==> config.mk <==
export PLATFORM = ihp-sg13g2
export DESIGN_NAME = seq_alu_flat
export DESIGN_NICKNAME = d
export VERILOG_FILES = /design/src/rtl/seq_alu_if.sv /design/src/rtl/seq_alu.sv /design/src/flat_wrapper.sv
export SDC_FILE = /design/constraint.sdc
export NUM_CORES = 1
export LEC_CHECK = 0
export BUFFER_PORTS_ARGS = -buffer_cell sg13g2_buf_2
export CAP_MARGIN = 20
export CORE_UTILIZATION = 47
export CTS_CLUSTER_DIAMETER = 40
export DETAILED_ROUTE_END_ITERATION = 7
export GPL_TIMING_DRIVEN = 0
export PLACE_DENSITY_LB_ADDON = 0.3
export SYNTH_ARGS = -nofsm -noshare
export SYNTH_HDL_FRONTEND = slang
export SYNTH_SLANG_ARGS = --single-unit
==> constraint.sdc <==
create_clock -name clk -period 2.55 [get_ports clk]
set_input_delay 0.6375 -clock clk [delete_from_list [all_inputs] [get_ports clk]]
set_output_delay 0.6375 -clock clk [all_outputs]
set_load 0.05 [all_outputs]
==> src/rtl/seq_alu_if.sv <==
// Operand/result handshake bundle for seq_alu: valid/ready on the way in,
// a one-cycle out_valid pulse (qualified by err) on the way out.
interface seq_alu_if #(
    parameter int unsigned WIDTH = 16
) ();
    logic               valid;
    logic               ready;
    logic [WIDTH-1:0]   op1;
    logic [WIDTH-1:0]   op2;
    logic [2:0]         sel;
    logic [2*WIDTH-1:0] result;
    logic               out_valid;
    logic               err;

    modport master (
        output valid, op1, op2, sel,
        input  ready, result, out_valid, err
    );

    modport slave (
        input  valid, op1, op2, sel,
        output ready, result, out_valid, err
    );
endinterface

==> src/rtl/seq_alu.sv <==
// Multi-cycle unsigned ALU: single-cycle logic/add/shift, one-bit-per-clock MUL and DIV.
// Define SEQ_ALU_DIV_EN to build the restoring divider; otherwise DIV reports err.
module seq_alu #(
    parameter int unsigned WIDTH = 16
) (
    input logic      clk,
    input logic      rst,
    seq_alu_if.slave bus
);
    localparam int unsigned DW    = 2 * WIDTH;
    localparam int unsigned CNT_W = $clog2(WIDTH) + 1;

    localparam logic [2:0] SelAnd = 3'd0;
    localparam logic [2:0] SelAdd = 3'd1;
    localparam logic [2:0] SelSub = 3'd2;
    localparam logic [2:0] SelMul = 3'd3;
    localparam logic [2:0] SelDiv = 3'd4;
    localparam logic [2:0] SelOr  = 3'd5;
    localparam logic [2:0] SelShl = 3'd6;
    localparam logic [2:0] SelXor = 3'd7;

    localparam logic [DW-1:0]    ShlLimit = DW'(DW);
    localparam logic [CNT_W-1:0] LastCnt  = CNT_W'(WIDTH - 1);

    typedef enum logic [1:0] {StIdle, StBusy, StDone} state_e;

    state_e           state_q, state_d;
    logic [DW-1:0]    mcand_q, mcand_d;
    logic [WIDTH-1:0] mplier_q, mplier_d;
    logic [DW-1:0]    acc_q, acc_d;
    logic [CNT_W-1:0] cnt_q, cnt_d;
    logic [DW-1:0]    result_q, result_d;
    logic             err_q, err_d;

    logic [DW-1:0]    op1z, op2z, fast_res, mul_acc, step_acc;
    logic             fast_err, iterative, shift_ops;

    assign op1z    = DW'(bus.op1);
    assign op2z    = DW'(bus.op2);
    assign mul_acc = mplier_q[0] ? acc_q + mcand_q : acc_q;

`ifdef SEQ_ALU_DIV_EN
    logic             is_div_q, is_div_d;
    logic [WIDTH:0]   trial;
    logic [WIDTH-1:0] diff;
    logic             ge;

    // acc holds {partial remainder, dividend shifting into quotient}; divisor sits in mplier.
    assign trial     = {acc_q[DW-1:WIDTH], acc_q[WIDTH-1]};
    assign ge        = trial >= {1'b0, mplier_q};
    assign diff      = trial[WIDTH-1:0] - mplier_q;
    assign step_acc  = is_div_q ? {(ge ? diff : trial[WIDTH-1:0]), acc_q[WIDTH-2:0], ge}
                                : mul_acc;
    assign shift_ops = !is_div_q;
`else
    assign step_acc  = mul_acc;
    assign shift_ops = 1'b1;
`endif

    always_comb begin
        fast_res  = '0;
        fast_err  = 1'b0;
        iterative = 1'b0;
        unique case (bus.sel)
            SelAnd: fast_res = op1z & op2z;
            SelAdd: fast_res = op1z + op2z;
            SelSub: fast_res = op1z - op2z;
            SelMul: iterative = 1'b1;
            SelDiv: begin
`ifdef SEQ_ALU_DIV_EN
                if (bus.op2 == '0) begin
                    fast_res = {bus.op1, {WIDTH{1'b1}}};
                    fast_err = 1'b1;
                end else begin
                    iterative = 1'b1;
                end
`else
                fast_err = 1'b1;
`endif
            end
            SelOr:  fast_res = op1z | op2z;
            SelShl: fast_res = (op2z >= ShlLimit) ? '0 : op1z << op2z;
            SelXor: fast_res = op1z ^ op2z;
        endcase
    end

    always_comb begin
        state_d  = state_q;
        mcand_d  = mcand_q;
        mplier_d = mplier_q;
        acc_d    = acc_q;
        cnt_d    = cnt_q;
        result_d = result_q;
        err_d    = err_q;
`ifdef SEQ_ALU_DIV_EN
        is_div_d = is_div_q;
`endif
        unique case (state_q)
            StIdle: begin
                if (bus.valid) begin
                    mcand_d  = op1z;
                    mplier_d = bus.op2;
                    acc_d    = (bus.sel == SelDiv) ? op1z : '0;
                    cnt_d    = '0;
                    err_d    = fast_err;
`ifdef SEQ_ALU_DIV_EN
                    is_div_d = (bus.sel == SelDiv);
`endif
                    if (iterative) begin
                        state_d = StBusy;
                    end else begin
                        result_d = fast_res;
                        state_d  = StDone;
                    end
                end
            end
            StBusy: begin
                acc_d = step_acc;
                cnt_d = cnt_q + 1'b1;
                if (shift_ops) begin
                    mcand_d  = mcand_q << 1;
                    mplier_d = mplier_q >> 1;
                end
                if (cnt_q == LastCnt) begin
                    result_d = step_acc;
                    state_d  = StDone;
                end
            end
            StDone:  state_d = StIdle;
            default: state_d = StIdle;
        endcase
    end

    always_ff @(posedge clk) begin
        if (rst) begin
            state_q  <= StIdle;
            mcand_q  <= '0;
            mplier_q <= '0;
            acc_q    <= '0;
            cnt_q    <= '0;
            result_q <= '0;
            err_q    <= 1'b0;
`ifdef SEQ_ALU_DIV_EN
            is_div_q <= 1'b0;
`endif
        end else begin
            state_q  <= state_d;
            mcand_q  <= mcand_d;
            mplier_q <= mplier_d;
            acc_q    <= acc_d;
            cnt_q    <= cnt_d;
            result_q <= result_d;
            err_q    <= err_d;
`ifdef SEQ_ALU_DIV_EN
            is_div_q <= is_div_d;
`endif
        end
    end

    assign bus.ready     = (state_q == StIdle);
    assign bus.out_valid = (state_q == StDone);
    assign bus.result    = result_q;
    assign bus.err       = err_q;
endmodule

==> src/flat_wrapper.sv <==
// flat-port wrapper written by rule: the top's interface ports become plain ports
module seq_alu_flat 
#(
    parameter int unsigned WIDTH = 16
)
  (clk, rst, bus_valid, bus_op1, bus_op2, bus_sel, bus_ready, bus_result, bus_out_valid, bus_err);
  seq_alu_if #(.WIDTH(WIDTH)) bus_i ();
  input logic clk;
  input logic rst;
  input wire logic [$bits(bus_i.valid)-1:0] bus_valid;
  input wire logic [$bits(bus_i.op1)-1:0] bus_op1;
  input wire logic [$bits(bus_i.op2)-1:0] bus_op2;
  input wire logic [$bits(bus_i.sel)-1:0] bus_sel;
  output wire logic [$bits(bus_i.ready)-1:0] bus_ready;
  output wire logic [$bits(bus_i.result)-1:0] bus_result;
  output wire logic [$bits(bus_i.out_valid)-1:0] bus_out_valid;
  output wire logic [$bits(bus_i.err)-1:0] bus_err;
  assign bus_i.valid = bus_valid;
  assign bus_i.op1 = bus_op1;
  assign bus_i.op2 = bus_op2;
  assign bus_i.sel = bus_sel;
  assign bus_ready = bus_i.ready;
  assign bus_result = bus_i.result;
  assign bus_out_valid = bus_i.out_valid;
  assign bus_err = bus_i.err;
  seq_alu #(.WIDTH(WIDTH)) u_core (.clk(clk), .rst(rst), .bus(bus_i));
endmodule
== Word level (Yosys, flattened, before mapping) ==
Index checks and enable logic that the tools add are counted.

* Output and inout bits: 35
* Register bits after elaboration: 120
* Word-level logic and storage cells: 58

* $lt $le $gt $ge: 1
* Eq/ne operators: 13
* Muxes and demuxes: 22
* Reductions and logical operators: 7
* $add $sub $neg: 4
* Shift-type cells: 1
* Bitwise operators: 3

{| class="wikitable"
|+ Operator list
! cell !! number
|-
| two-way mux 32 bit || 7
|-
| one-hot mux 32 bit (2 select lines) || 3
|-
| one-hot mux 32 bit (6 select lines) || 1
|-
| adder 32 bit || 1
|-
| two-way mux 16 bit || 2
|-
| one-hot mux 16 bit (2 select lines) || 1
|-
| << shifter 16 x 16 -> 32 bit || 1
|-
| adder 16 x 16 -> 17 bit || 1
|-
| subtractor 16 x 16 -> 17 bit || 1
|-
| bitwise AND 16 bit || 1
|-
| >= comparator 16 x 6 -> 1 bit (second input constant) || 1
|-
| bitwise OR 16 bit || 1
|-
| XOR 16 bit || 1
|-
| equality test 3 bit (second input constant) || 4
|-
| one-hot mux 5 bit (2 select lines) || 1
|-
| equality test 3 x 2 -> 1 bit (second input constant) || 2
|-
| two-way mux 2 bit || 3
|-
| AND reduction 2 bit || 3
|-
| adder 5 x 1 -> 5 bit (second input constant) || 1
|-
| equality test 5 x 4 -> 1 bit (second input constant) || 1
|-
| two-way mux 5 bit || 1
|-
| != test 2 bit (second input constant) || 2
|-
| one-hot mux 2 bit (2 select lines) || 1
|-
| AND reduction 4 bit || 1
|-
| 8 further kinds || 9
|}

== Depth between registers and ports, before layout ==
Gate-level depths: netlist (run 1).

* Word-level depth: 6
* Depth in mapped cells: 15
* Depth with buffers taken out: 12

== Worst setup path before layout (run 1) ==
Ideal clock, no wire load.

* Kind: input port to flip-flop
* Start point: in bus_op2[1]
* End point: reg u_core.result_q[15] (netlist: u_core.bus.result[15])
* Slack: 0.167 ns
* Required time: 2.425 ns
* Library setup time: 0.125 ns
* Stages on the path: 14
* Data arrival time: 2.259 ns
* Cell sequence: buf_2 a21o_1 a221oi_1 o21ai_1 a221oi_1 buf_2 nor3_2 nor4_1 or3_1 a21oi_1 nor2_1 mux2_1 a221oi_1 nor3_1

* Longest elaborated chain between the ends: 6
* Elaborated cells between the ends (all ways): 9
* Classes of those cells: 2 x add/sub; 1 x order compare; 1 x shift; 5 x mux

{| class="wikitable"
|+ RTL lines
! what !! line !! RTL
|-
| start, declared || flat_wrapper.sv:12 || <nowiki>input wire logic [$bits(bus_i.op2)-1:0] bus_op2;</nowiki>
|-
| >= comparator 16 x 6 -> 1 bit or << shifter 16 x 16 -> 32 bit (tied branches) || seq_alu.sv:82 || <nowiki>SelShl: fast_res = (op2z >= ShlLimit) ? '0 : op1z << op2z;</nowiki>
|-
| two-way mux 32 bit || seq_alu.sv:82 ||
|-
| one-hot mux 32 bit (6 select lines) * || seq_alu.sv:64 || <nowiki>unique case (bus.sel)</nowiki>
|-
| two-way mux 32 bit * || seq_alu.sv:109 || <nowiki>if (iterative) begin</nowiki>
|-
| two-way mux 32 bit * || seq_alu.sv:100 || <nowiki>if (bus.valid) begin</nowiki>
|-
| one-hot mux 32 bit (2 select lines) * || seq_alu.sv:98 || <nowiki>unique case (state_q)</nowiki>
|-
| end signal, assigned || seq_alu.sv:152 || <nowiki>result_q <= result_d;</nowiki>
|-
| end, declared || seq_alu.sv:32 || <nowiki>logic [DW-1:0] result_q, result_d;</nowiki>
|}

Mark *: on every way between the ends. The rest lies on a longest branch, timed or not. The select of a mux whose other input is x is not followed.
A chain may end at the register's enable or synchronous reset.

== Final worst setup path (run 1) ==
* Start point: in bus_op1[4]
* End point: reg u_core.result_q[19] (netlist: u_core.bus.result[19])

* Longest elaborated chain between the ends: 6
* Elaborated cells between the ends (all ways): 7
* Classes of those cells: 1 x add/sub; 1 x shift; 5 x mux

{| class="wikitable"
|+ RTL lines
! what !! line !! RTL
|-
| start, declared || flat_wrapper.sv:11 || <nowiki>input wire logic [$bits(bus_i.op1)-1:0] bus_op1;</nowiki>
|-
| branches (longest 2 deep; another with subtractor 16 x 16 -> 17 bit) || -- ||
|-
| one-hot mux 32 bit (6 select lines) * || seq_alu.sv:64 ||
|-
| two-way mux 32 bit * || seq_alu.sv:109 ||
|-
| two-way mux 32 bit * || seq_alu.sv:100 ||
|-
| one-hot mux 32 bit (2 select lines) * || seq_alu.sv:98 ||
|}

Every way passes the cells marked *. The select of a mux whose other input is x is not followed.

==> run_results.csv, run 1 <==
group,metric,value,unit
run_status,status,"finished, violations left",
run_status,violations,"max-fanout violations",
synthesis,seq_area_frac_synth,28.51,%
final_layout,drive_gt1_share,8.723,%
synthesis,syn_inst,1680,
clocking,cts_hold_buffers,0,
final_layout,multiInputGateArea,12740,µm²
worst_setup_path,cp_slowest_cell,"nor4_1",
global_route,grt_max_degree,17,
floorplanning,ios,73,
flow_run,cap_violations,0,
timing,clock.fmax,0.3985,GHz
floorplanning,die_h,244.5,µm
worst_setup_path,cp_cell_sequence,"buf_2 -> buf_2 -> xor2_1 -> nor3_1 -> nand2_1 -> nor3_2 -> or3_1 -> buf_2 -> a221oi_1 -> o21ai_1 -> a22oi_1 -> buf_1 -> nor4_1 -> a221oi_1",
clocking,cts_tree,"built",
final_layout,fillerInstances,2516,
routing,detail-route-antenna-nets,0,
floorplanning,die_w,244.5,µm
clocking,cts.sinks,120,
floorplanning,core_area,43410,µm²
placement,post-dp-hpwl,50.71,mm
final_layout,antennaDiodeCount,0,
worst_setup_path,start_kind,"input port",
worst_setup_path,cp.required,2.77,ns
routing,remaining_drc_errors,0,
floorplanning,rows,55,
routing,drt_iter0_markers,1447,
worst_hold_path,worstHoldPathType,"flip-flop to flip-flop",
global_route,grt_pass1_wl,92.82,mm
clocking,cts-root-buf,"buf_8",
clocking,cts_buffers,49,
timing,period_share,98.42,%
timing,tightest_slew,0.3662,ns
timing,relSlewSlack,85.39,%
timing,rsz0062_at_grt,"false",
global_route,grt_pass1_vias,12830,
worst_setup_path,end_kind,"flip-flop",
power,p_leak,1.281,µW
routing,vias,13880,
synthesis,synth.distinct_cells,37,
routing,dr.pass1.iters,5,
synthesis,synth-seq-cells,120,
clocking,htreeDepth,5,
worst_setup_path,worstSetupPathType,"input port to flip-flop",
power,powerDensity,259.6,nW/µm²
floorplanning,start_util,47.52,%
placement,gp_congestion,0.5844,
routing,finalWirelength,63.17,mm
floorplanning,die-area,59780,µm²
routing,routedWlPerCell,30.79,µm
timing,fanout_violations,1,
final_layout,seq_area,5879,µm²
timing,clock_skew,0.01251,ns
floorplanning,nWellTaps,0,
worst_setup_path,cp.arrival,2.73,ns
clocking,clk_latency,0.37,ns
synthesis,yosys_warnings,1,
power,vdd_ir_drop_max,6.122,mV
placement,port_buffers,47,
worst_setup_path,worst_path_most_repeated_cell,"buf_2",
synthesis,avgSynthCellArea,12.28,µm²
timing,finalMaxSlewViolations,0,
final_layout,stdcell_area,24700,µm²
power,total_power,6412,µW
worst_setup_path,r2r_slack,0.09,ns
synthesis,synth.cell_area,20630,µm²
global_route,grt_usage,13.77,%
synthesis,synth_ff_type,"dfrbpq_1",
timing,period_needed,2.510,ns
timing,setup_tns,0,ns
timing,hold_violations,0,
global_route,antenna_found_initial,0,
clocking,clkTransAtPathRegs,0.02,ns
clocking,cts_buffer_depth,3,
final_layout,num-nets-final,2084,
final_layout,syn_to_final_growth,19.75,%
placement,place_area,22820,µm²
worst_setup_path,critical_path.max_stage_delay,0.31,ns
timing,finalSetupViolations,0,
global_route,grt.overflow.total,0,
routing,vias_per_cell,6.762,
worst_setup_path,cp_max_fo,8,
[where the power goes]
group          total, µW  switching, µW  internal (µW)
logic               1060            698            359
registers           2690           29.4           2660
clock network       2660            794           1870
total               6410           1520           4890
[cell type report]
cell class	instances	share of cell area, %
Clock buffer	49	6.090
Multi-Input combinational cell	1282	51.58
Clock inverter	8	0.1763
Inverter	45	1.014
Buffer	231	7.515
Tie cell	120	3.526
Sequential cell	120	23.80
Timing Repair Buffer	197	6.303
[cells in the final DEF, fill, tap and decap left out, drive strengths merged, types with 37 or more instances in the layout]
cell type	netlist	routed
a21oi	187	187
a221oi	57	57
a22oi	81	81
buf	232	477
dfrbpq	120	120
inv	45	53
mux2	41	41
nand2	207	207
nand2b	39	39
nand3	37	37
nor2	187	187
nor2b	37	37
nor3	53	53
o21ai	119	119
tiehi	1	120
xnor2	47	47
xor2	46	46
[timing repair]
| item | CTS | global route |
|---|---|---|
| hold endpoints to repair | 0 | 0 |
| resized for setup | 4 | 26 |
| setup buffers | 6 | 20 |
| pin swaps | 5 | 24 |
| gates cloned | 0 | 0 |
| endpoints found under the setup margin | 10 | 65 |
[final timing paths]
kind                         from                    end  cells past startpoint
min          u_core.bus.result[6]   u_core.bus.result[6]                      2
max reg2reg       u_core.acc_q[0]       u_core.acc_q[31]                     15
min reg2reg  u_core.bus.result[6]   u_core.bus.result[6]                      2
max                    bus_op1[4]  u_core.bus.result[19]                     14
[state kept, by name, indices dropped and copies added (netlist names)]
name	flops
u_core.mcand_q	32
u_core.acc_q	32
u_core.bus.result	32
u_core.mplier_q	16
u_core.bus.err	1
u_core.state_q	2
u_core.cnt_q	5
[cells by family after synthesis]
family / after synthesis / share of synthesized area, %
AO/OA/AOI/OAI: 475 / 23.72
AND/OR/NAND/NOR: 672 / 27.18
multiplexers: 42 / 3.792
flip-flops: 120 / 28.51
other: 1 / 0.03519
buffers and inverters: 277 / 10.22
XOR/XNOR: 93 / 6.546
[cells in the mapped netlist, drive strengths merged, types with 39 or more instances]
cell / count / share of area (%)
buf: 232 / 9.0
nand2: 207 / 7.3
a21oi: 187 / 8.3
nor2: 187 / 6.6
dfrbpq: 120 / 29
o21ai: 119 / 5.2
a22oi: 81 / 4.3
a221oi: 57 / 4.0
nor3: 53 / 2.5
xnor2: 47 / 3.3
xor2: 46 / 3.2
inv: 45 / 1.2
mux2: 41 / 3.6
nand2b: 39 / 1.7
[metrics by stage]
step	hold WS [ns]	setup slack, ns	cells	util, %
global route	0.3167	0.004294	2052	56.90
detailed placement	0.2873	-0.5023	1970	52.56
floorplan	0.2838	0.1666	1799	-
global placement	0.2842	-0.2747	1846	50.49
finish	0.2927	0.04036	2052	56.90
CTS	0.2938	0.01762	2033	56.27
[routing by layer]
layer | share of wire (%) | global-route usage [%] | wire (µm) | vias up
Metal1 | - | - | - | 6463
Metal3 | 43 | 21.30 | 26900 | 1031
Metal4 | 13 | 2.177 | 8366 | 42
Metal5 | 0.52 | 0 | 330 | -
Metal2 | 44 | 32.93 | 27580 | 6340
[critical path: cells and delay by family]
family,cells,cell delay (ns)
xor+xnor,1,0.16
buf+inv,4,0.48
compound gates,4,0.57
simple gates,5,0.88
Power figures use the tool's default switching activity.
==> inputs of run 2 (changes only) <==
- GPL_ROUTABILITY_DRIVEN: unset -> 0
- clock period: 2.55 -> 2.8 ns (I/O delays scaled with it)
==> run 2 against run 1 <==
Net effect: largest power group unchanged; sequential power decreased by 8.9%; clock-buffer cell count did not move; sequential share of layout area grew 0.27 points; the flow still finishes with violations (max-fanout violations); register-to-register slack better by 0.09 ns; final area down 1.1%; critical path depth grew 3; worst setup slack improved by 0.048 ns.
==> run_results.csv, run 2 (synthesis gave the netlist of run 1 again) <==
group,metric,value,unit
run_status,status,"finished, violations left",
run_status,violations,"max-fanout violations",
placement,place_area,22820,µm²
floorplanning,nWellTaps,0,
global_route,grt_usage,13.74,%
clocking,cts-root-buf,"buf_8",
worst_setup_path,cp.depth,17,
clocking,cts_buffers,49,
worst_hold_path,worstHoldPathType,"flip-flop to flip-flop",
placement,port_buffers,47,
global_route,grt.overflow.total,0,
floorplanning,die_w,244.5,µm
final_layout,drive_gt1_share,7.582,%
worst_setup_path,path_delay_family,"compound AO/OA/AOI/OAI gates",
placement,post-dp-hpwl,50.71,mm
timing,period_needed,2.712,ns
routing,detail-route-antenna-nets,0,
routing,drt_iter0_markers,1369,
worst_setup_path,worstSetupPathType,"input port to flip-flop",
timing,relSlewSlack,84.25,%
power,p_leak,1.293,µW
final_layout,final_common_cell,"buf_1",
timing,tightest_slew,0.3950,ns
routing,vias_per_cell,6.762,
power,total_power,5830,µW
final_layout,seq_area,5879,µm²
timing,rsz0062_at_grt,"false",
clocking,cts.sinks,120,
worst_setup_path,start_kind,"input port",
worst_hold_path,min_from,"u_core.bus.result[6]",
routing,dr.pass1.iters,5,
final_layout,multiInputGateArea,12660,µm²
floorplanning,ios,73,
placement,pre_cts_slack,-0.3148,ns
clocking,clk_latency,0.38,ns
worst_hold_path,hold_depth,2,
power,p_comb_share,16.3,%
clocking,htreeDepth,5,
worst_setup_path,r2r.worst_path.cells,12,
timing,setup_slack,0.08837,ns
power,pwr-share-seq,42.1,%
floorplanning,rows,55,
timing,period_share,96.84,%
timing,setup_tns,0,ns
timing,clock_skew,0.01197,ns
worst_setup_path,cp.arrival,2.95,ns
global_route,grt_pass1_vias,12810,
global_route,grt_max_degree,17,
routing,remaining_drc_errors,0,
timing,fanout_violations,1,
final_layout,fillerInstances,2539,
power,vdd_ir_drop_max,5.639,mV
timing,finalMaxSlewViolations,0,
worst_setup_path,cp.required,3.04,ns
placement,dp.cells,1970,
power,swShare,23.74,%
power,p_int,4445,µW
final_layout,stdcell_area,24420,µm²
floorplanning,start_util,47.52,%
floorplanning,core_area,43410,µm²
worst_setup_path,crit_buf_inv,5,
worst_setup_path,reg2reg_from,"u_core.state_q[0]",
worst_setup_path,r2r_slack,0.18,ns
worst_hold_path,min_to,"u_core.bus.result[6]",
worst_setup_path,cp_max_fo,8,
final_layout,fin_cells,2031,
timing,hold_violations,0,
floorplanning,die-area,59780,µm²
clocking,cts_tree,"built",
global_route,antenna_found_initial,0,
power,clockPowerShare,41.7,%
routing,vias,13730,
routing,finalWirelength,62.67,mm
clocking,clkTransAtPathRegs,0.02,ns
worst_setup_path,r2r_end,"u_core.acc_q[21]",
power,powerDensity,238.7,nW/µm²
worst_setup_path,critical_path.max_stage_delay,0.32,ns
floorplanning,die_h,244.5,µm
final_layout,syn_to_final_growth,18.40,%
timing,clock.fmax,0.3688,GHz
worst_setup_path,cp_cell_sequence,"buf_2 -> buf_4 -> buf_2 -> and3_1 -> a221oi_1 -> o21ai_1 -> a221oi_1 -> buf_2 -> nor3_2 -> nor4_2 -> or4_1 -> buf_1 -> nand2_1 -> a21oi_1 -> xor2_1 -> a221oi_1 -> nor3_1",
timing,finalSetupViolations,0,
power,power_switching,1384,µW
routing,routedWlPerCell,30.86,µm
flow_run,cap_violations,0,
worst_setup_path,cp_slowest_cell,"a221oi_1",
final_layout,final_cell_mix,"buf_1, nand2_1, a21oi_1",
clocking,cts_buffer_depth,3,
global_route,grt_pass1_wl,92.66,mm
final_layout,antennaDiodeCount,0,
final_layout,num-nets-final,2063,
worst_setup_path,end_kind,"flip-flop",
run 2: cell type report:
cell class / instances / share of cell area [%]
Multi-Input combinational cell: 1282 / 51.83
Timing Repair Buffer: 175 / 5.565
Inverter: 45 / 1.010
Buffer: 232 / 7.623
Tie cell: 120 / 3.566
Clock buffer: 49 / 6.159
Sequential cell: 120 / 24.07
Clock inverter: 8 / 0.1783
run 2: metrics by stage:
step           utilization [%]  hold slack, ns
6_report                 56.26          0.2927
5_1_grt                  56.26          0.3167
4_1_cts                  56.13          0.2938
3_3_place_gp             50.49          0.2842
3_5_place_dp             52.56          0.2873
2_1_floorplan                -          0.2838
run 2: layer usage:
| metal | GRT usage (%) | wire (µm) | up-vias |
|---|---|---|---|
| Metal3 | 21.25 | 26930 | 991 |
| Metal4 | 2.177 | 7755 | 33 |
| Metal5 | 0 | 202 | - |
| Metal1 | - | - | 6426 |
| Metal2 | 32.88 | 27780 | 6284 |
run 2: how the worst max path moves through the flow:
stage	slack (ns)	endpoint	start
final	0.09	u_core.bus.result[13]	bus_op2[0]
after global routing	0.009	u_core.bus.result[20]	bus_op1[1]
after CTS	0.08	u_core.bus.result[13]	bus_op2[0]
after detailed placement	-0.31	u_core.bus.result[13]	bus_op2[0]
after global placement	-0.09	u_core.bus.result[15]	bus_op2[0]
after floorplan	0.35	u_core.bus.result[15]	bus_op2[1]
run 2: power groups by stage:
stage	logic (µW)	clock network, µW	registers, µW
CTS	917	2420	2450
finish	948	2430	2450
detailed placement	913	0	2470
global placement	848	0	2470
floorplan	564	0	2520
global route	1020	2530	2460
run 2: tightest hold or removal path, cell delays in order, from the launching register on:
cell	delay [ns]
dfrbpq_1	0.17
nand2_1	0.03
a21oi_1	0.05
run 2: repair_timing:
item	CTS	global route
setup endpoints to repair	0	7
gates resized for setup	0	5
hold buffers	0	0
setup buffers	0	4
==> inputs of run 3 (changes only) <==
- ABC_AREA: unset -> 1
==> run 3 against run 2 <==
Net effect: combinational power up 0.4%; cell count down 1.8%; largest power group unchanged; highest routed layer unchanged; via count down 8.8%; first-iteration DRC count down 4.7%; the flow finishes with violations (max-fanout violations, negative setup slack); core utilization up 7.6 points; routed wire length down 14%; total power up 0.35%; clock skew down 0.0030 ns; critical path depth up 18.
==> run_results.csv, run 3 <==
group,metric,value,unit
run_status,status,"finished, violations left",
run_status,violations,"max-fanout violations, negative setup slack",
clocking,htreeDepth,5,
worst_setup_path,cp_max_fo,3,
floorplanning,core_area,36470,µm²
power,power_switching,1366,µW
global_route,antenna_found_initial,0,
synthesis,synth_area_leader_cell,"dfrbpq_1",
floorplanning,die_h,228.3,µm
floorplanning,start_util,48.14,%
floorplanning,ios,73,
worst_hold_path,min_from,"u_core.cnt_q[3]",
synthesis,avgSynthCellArea,11.95,µm²
worst_setup_path,cp.arrival,3.28,ns
timing,fanout_violations,1,
floorplanning,die-area,52110,µm²
synthesis,synth.cell_area,17560,µm²
power,p_int,4483,µW
clocking,clk_latency,0.37,ns
floorplanning,nWellTaps,0,
worst_setup_path,critical_path.max_stage_delay,0.20,ns
worst_setup_path,worst_path_most_repeated_cell,"buf_1",
worst_setup_path,worstSetupPathType,"input port to flip-flop",
synthesis,syn_inst,1469,
worst_setup_path,reg2reg_from,"u_core.mcand_q[1]",
synthesis,seq_area_frac_synth,33.49,%
final_layout,num-nets-final,2026,
timing,setup_slack,-0.2377,ns
global_route,grt_pass1_wl,78.98,mm
power,vdd_ir_drop_max,9.002,mV
synthesis,synth_area_leaders,"dfrbpq_1, a21oi_1, nand2_1",
synthesis,synth-seq-cells,120,
synthesis,yosysMostFrequentCell,"a21oi_1",
synthesis,synth_ff_type,"dfrbpq_1",
routing,finalWirelength,54.07,mm
placement,post-dp-hpwl,39.87,mm
floorplanning,rows,50,
timing,rsz0062_at_grt,"true",
timing,period_needed,3.038,ns
final_layout,antennaDiodeCount,0,
worst_setup_path,crit_start,"bus_op1[1]",
timing,finalSetupViolations,24,
power,p_comb_share,16.3,%
routing,detail-route-antenna-nets,0,
global_route,grt_usage,13.17,%
floorplanning,die_w,228.3,µm
synthesis,yosys-top-cells-count,"a21oi_1, nand2_1, nor2_1",
timing,relSlewSlack,77.53,%
worst_setup_path,end_kind,"flip-flop",
power,powerDensity,251.3,nW/µm²
timing,hold_violations,0,
global_route,grt.overflow.total,0,
global_route,grt_max_degree,17,
routing,drt_iter0_markers,1305,
global_route,grt_pass1_vias,11570,
clocking,cts-root-buf,"buf_8",
final_layout,drive_gt1_share,15.65,%
final_layout,final_common_cell,"buf_1",
final_layout,final_cell_mix,"buf_1, nand2_1, a21oi_1",
power,clockPowerShare,40.9,%
routing,dr.pass1.iters,6,
worst_hold_path,worstHoldPathType,"flip-flop to flip-flop",
final_layout,syn_to_final_growth,32.58,%
synthesis,yosys_warnings,1,
clocking,cts_buffers,49,
flow_run,cap_violations,0,
synthesis,netlist.area_leader.share,33.49,%
timing,finalMaxSlewViolations,0,
timing,clock.fmax,0.3292,GHz
synthesis,synth.distinct_cells,30,
power,swShare,23.35,%
timing,period_share,108.5,%
power,total_power,5850,µW
timing,tightest_slew,0.5634,ns
clocking,cts_buffer_depth,3,
clocking,cts_tree,"built",
power,p_leak,0.9697,µW
power,pwr-share-seq,42.9,%
clocking,clkTransAtPathRegs,0.02,ns
placement,port_buffers,65,
clocking,cts.sinks,120,
worst_setup_path,cp_slowest_cell,"nand4_1",
routing,vias,12530,
routing,remaining_drc_errors,0,
worst_setup_path,start_kind,"input port",
clocking,cts_hold_buffers,0,
timing,holdWs,0.2945,ns
timing,clock_skew,0.008998,ns
worst_setup_path,cp.required,3.04,ns
routing,routedWlPerCell,27.11,µm
routing,vias_per_cell,6.282,
[run 3: changes by cell type after synthesis, sizes merged, moves of 23 or more]
cell,previous run,this run
xnor2,47,10
buf,232,79
nand3,37,60
nand2,207,280
nor3,53,14
a21oi,187,246
a221oi,57,31
inv,45,155
o21ai,119,157
xor2,46,0
and2,34,7
a22oi,81,32
mux2,41,8
[run 3: logic make-up after synthesis]
family                 Yosys count  synth area share, %
flip-flops                     120                33.49
XOR/XNOR                        10               0.8268
buffers and inverters          234                9.457
AND/OR/NAND/NOR                615                28.69
multiplexers                     8               0.8268
other                            1              0.04134
AO/OA/AOI/OAI                  481                26.67
[run 3: area by class of cell]
| type | count | area [µm²] |
|---|---|---|
| clock buffer | 49 | 1504 |
| multi-input combinational | 1114 | 10360 |
| timing repair buffer | 349 | 2874 |
| tie | 120 | 870.9 |
| inverter | 155 | 867.3 |
| clock inverter | 8 | 43.55 |
| sequential | 120 | 5888 |
| fill | 1928 | 13190 |
| buffer | 79 | 865.5 |
[run 3: power groups by stage]
stage	sequential [µW]	combinational, µW	clock, µW
finish	2510	952	2390
floorplan	2570	449	0
detailed placement	2520	778	0
global placement	2520	726	0
CTS	2510	858	2400
global route	2510	1030	2490
[run 3: metrics by stage]
step	util (%)	setup TNS [ns]	setup WS, ns	cells	instance area, µm²
6_report	63.82	-4.116	-0.2377	1994	23280
5_1_grt	63.82	-8.907	-0.4045	1994	23280
4_1_cts	61.54	-0.008441	-0.005665	1928	22440
3_5_place_dp	53.75	-18.80	-1.006	1731	19600
3_3_place_gp	52.20	-10.95	-0.5202	1653	19040
2_1_floorplan	-	-1.315	-0.09863	1588	18450
[run 3: worst max-delay path: cells and delay by family]
| family | cells | cell delay (ns) |
|---|---|---|
| AOI/OAI and AO/OA | 8 | 0.58 |
| and+or+nand+nor | 9 | 0.76 |
| buffers and inverters | 18 | 1.25 |
[run 3: routing by layer]
metal,up-vias,wire [µm],global-route usage [%]
Metal1,5951,-,-
Metal2,5587,24440,32.00
Metal3,954,22600,20.41
Metal4,35,6768,1.550
Metal5,-,256,0
[run 3: what timing repair did]
item / in CTS / in global routing
setup buffers: 142 / 132
pin swaps: 24 / 45
resized for setup: 43 / 74
endpoints found under the setup margin: 25 / 36
endpoints found under the hold margin: 0 / 0
[run 3: worst paths after layout]
kind,slack [ns],endpoint,cells after the start
worst min-delay path,0.29,u_core.cnt_q[3],2
worst max-delay path,-0.24,u_core.bus.result[5],35
worst max register to register,-0.02,u_core.bus.result[30],34
worst min register to register,0.29,u_core.cnt_q[3],2
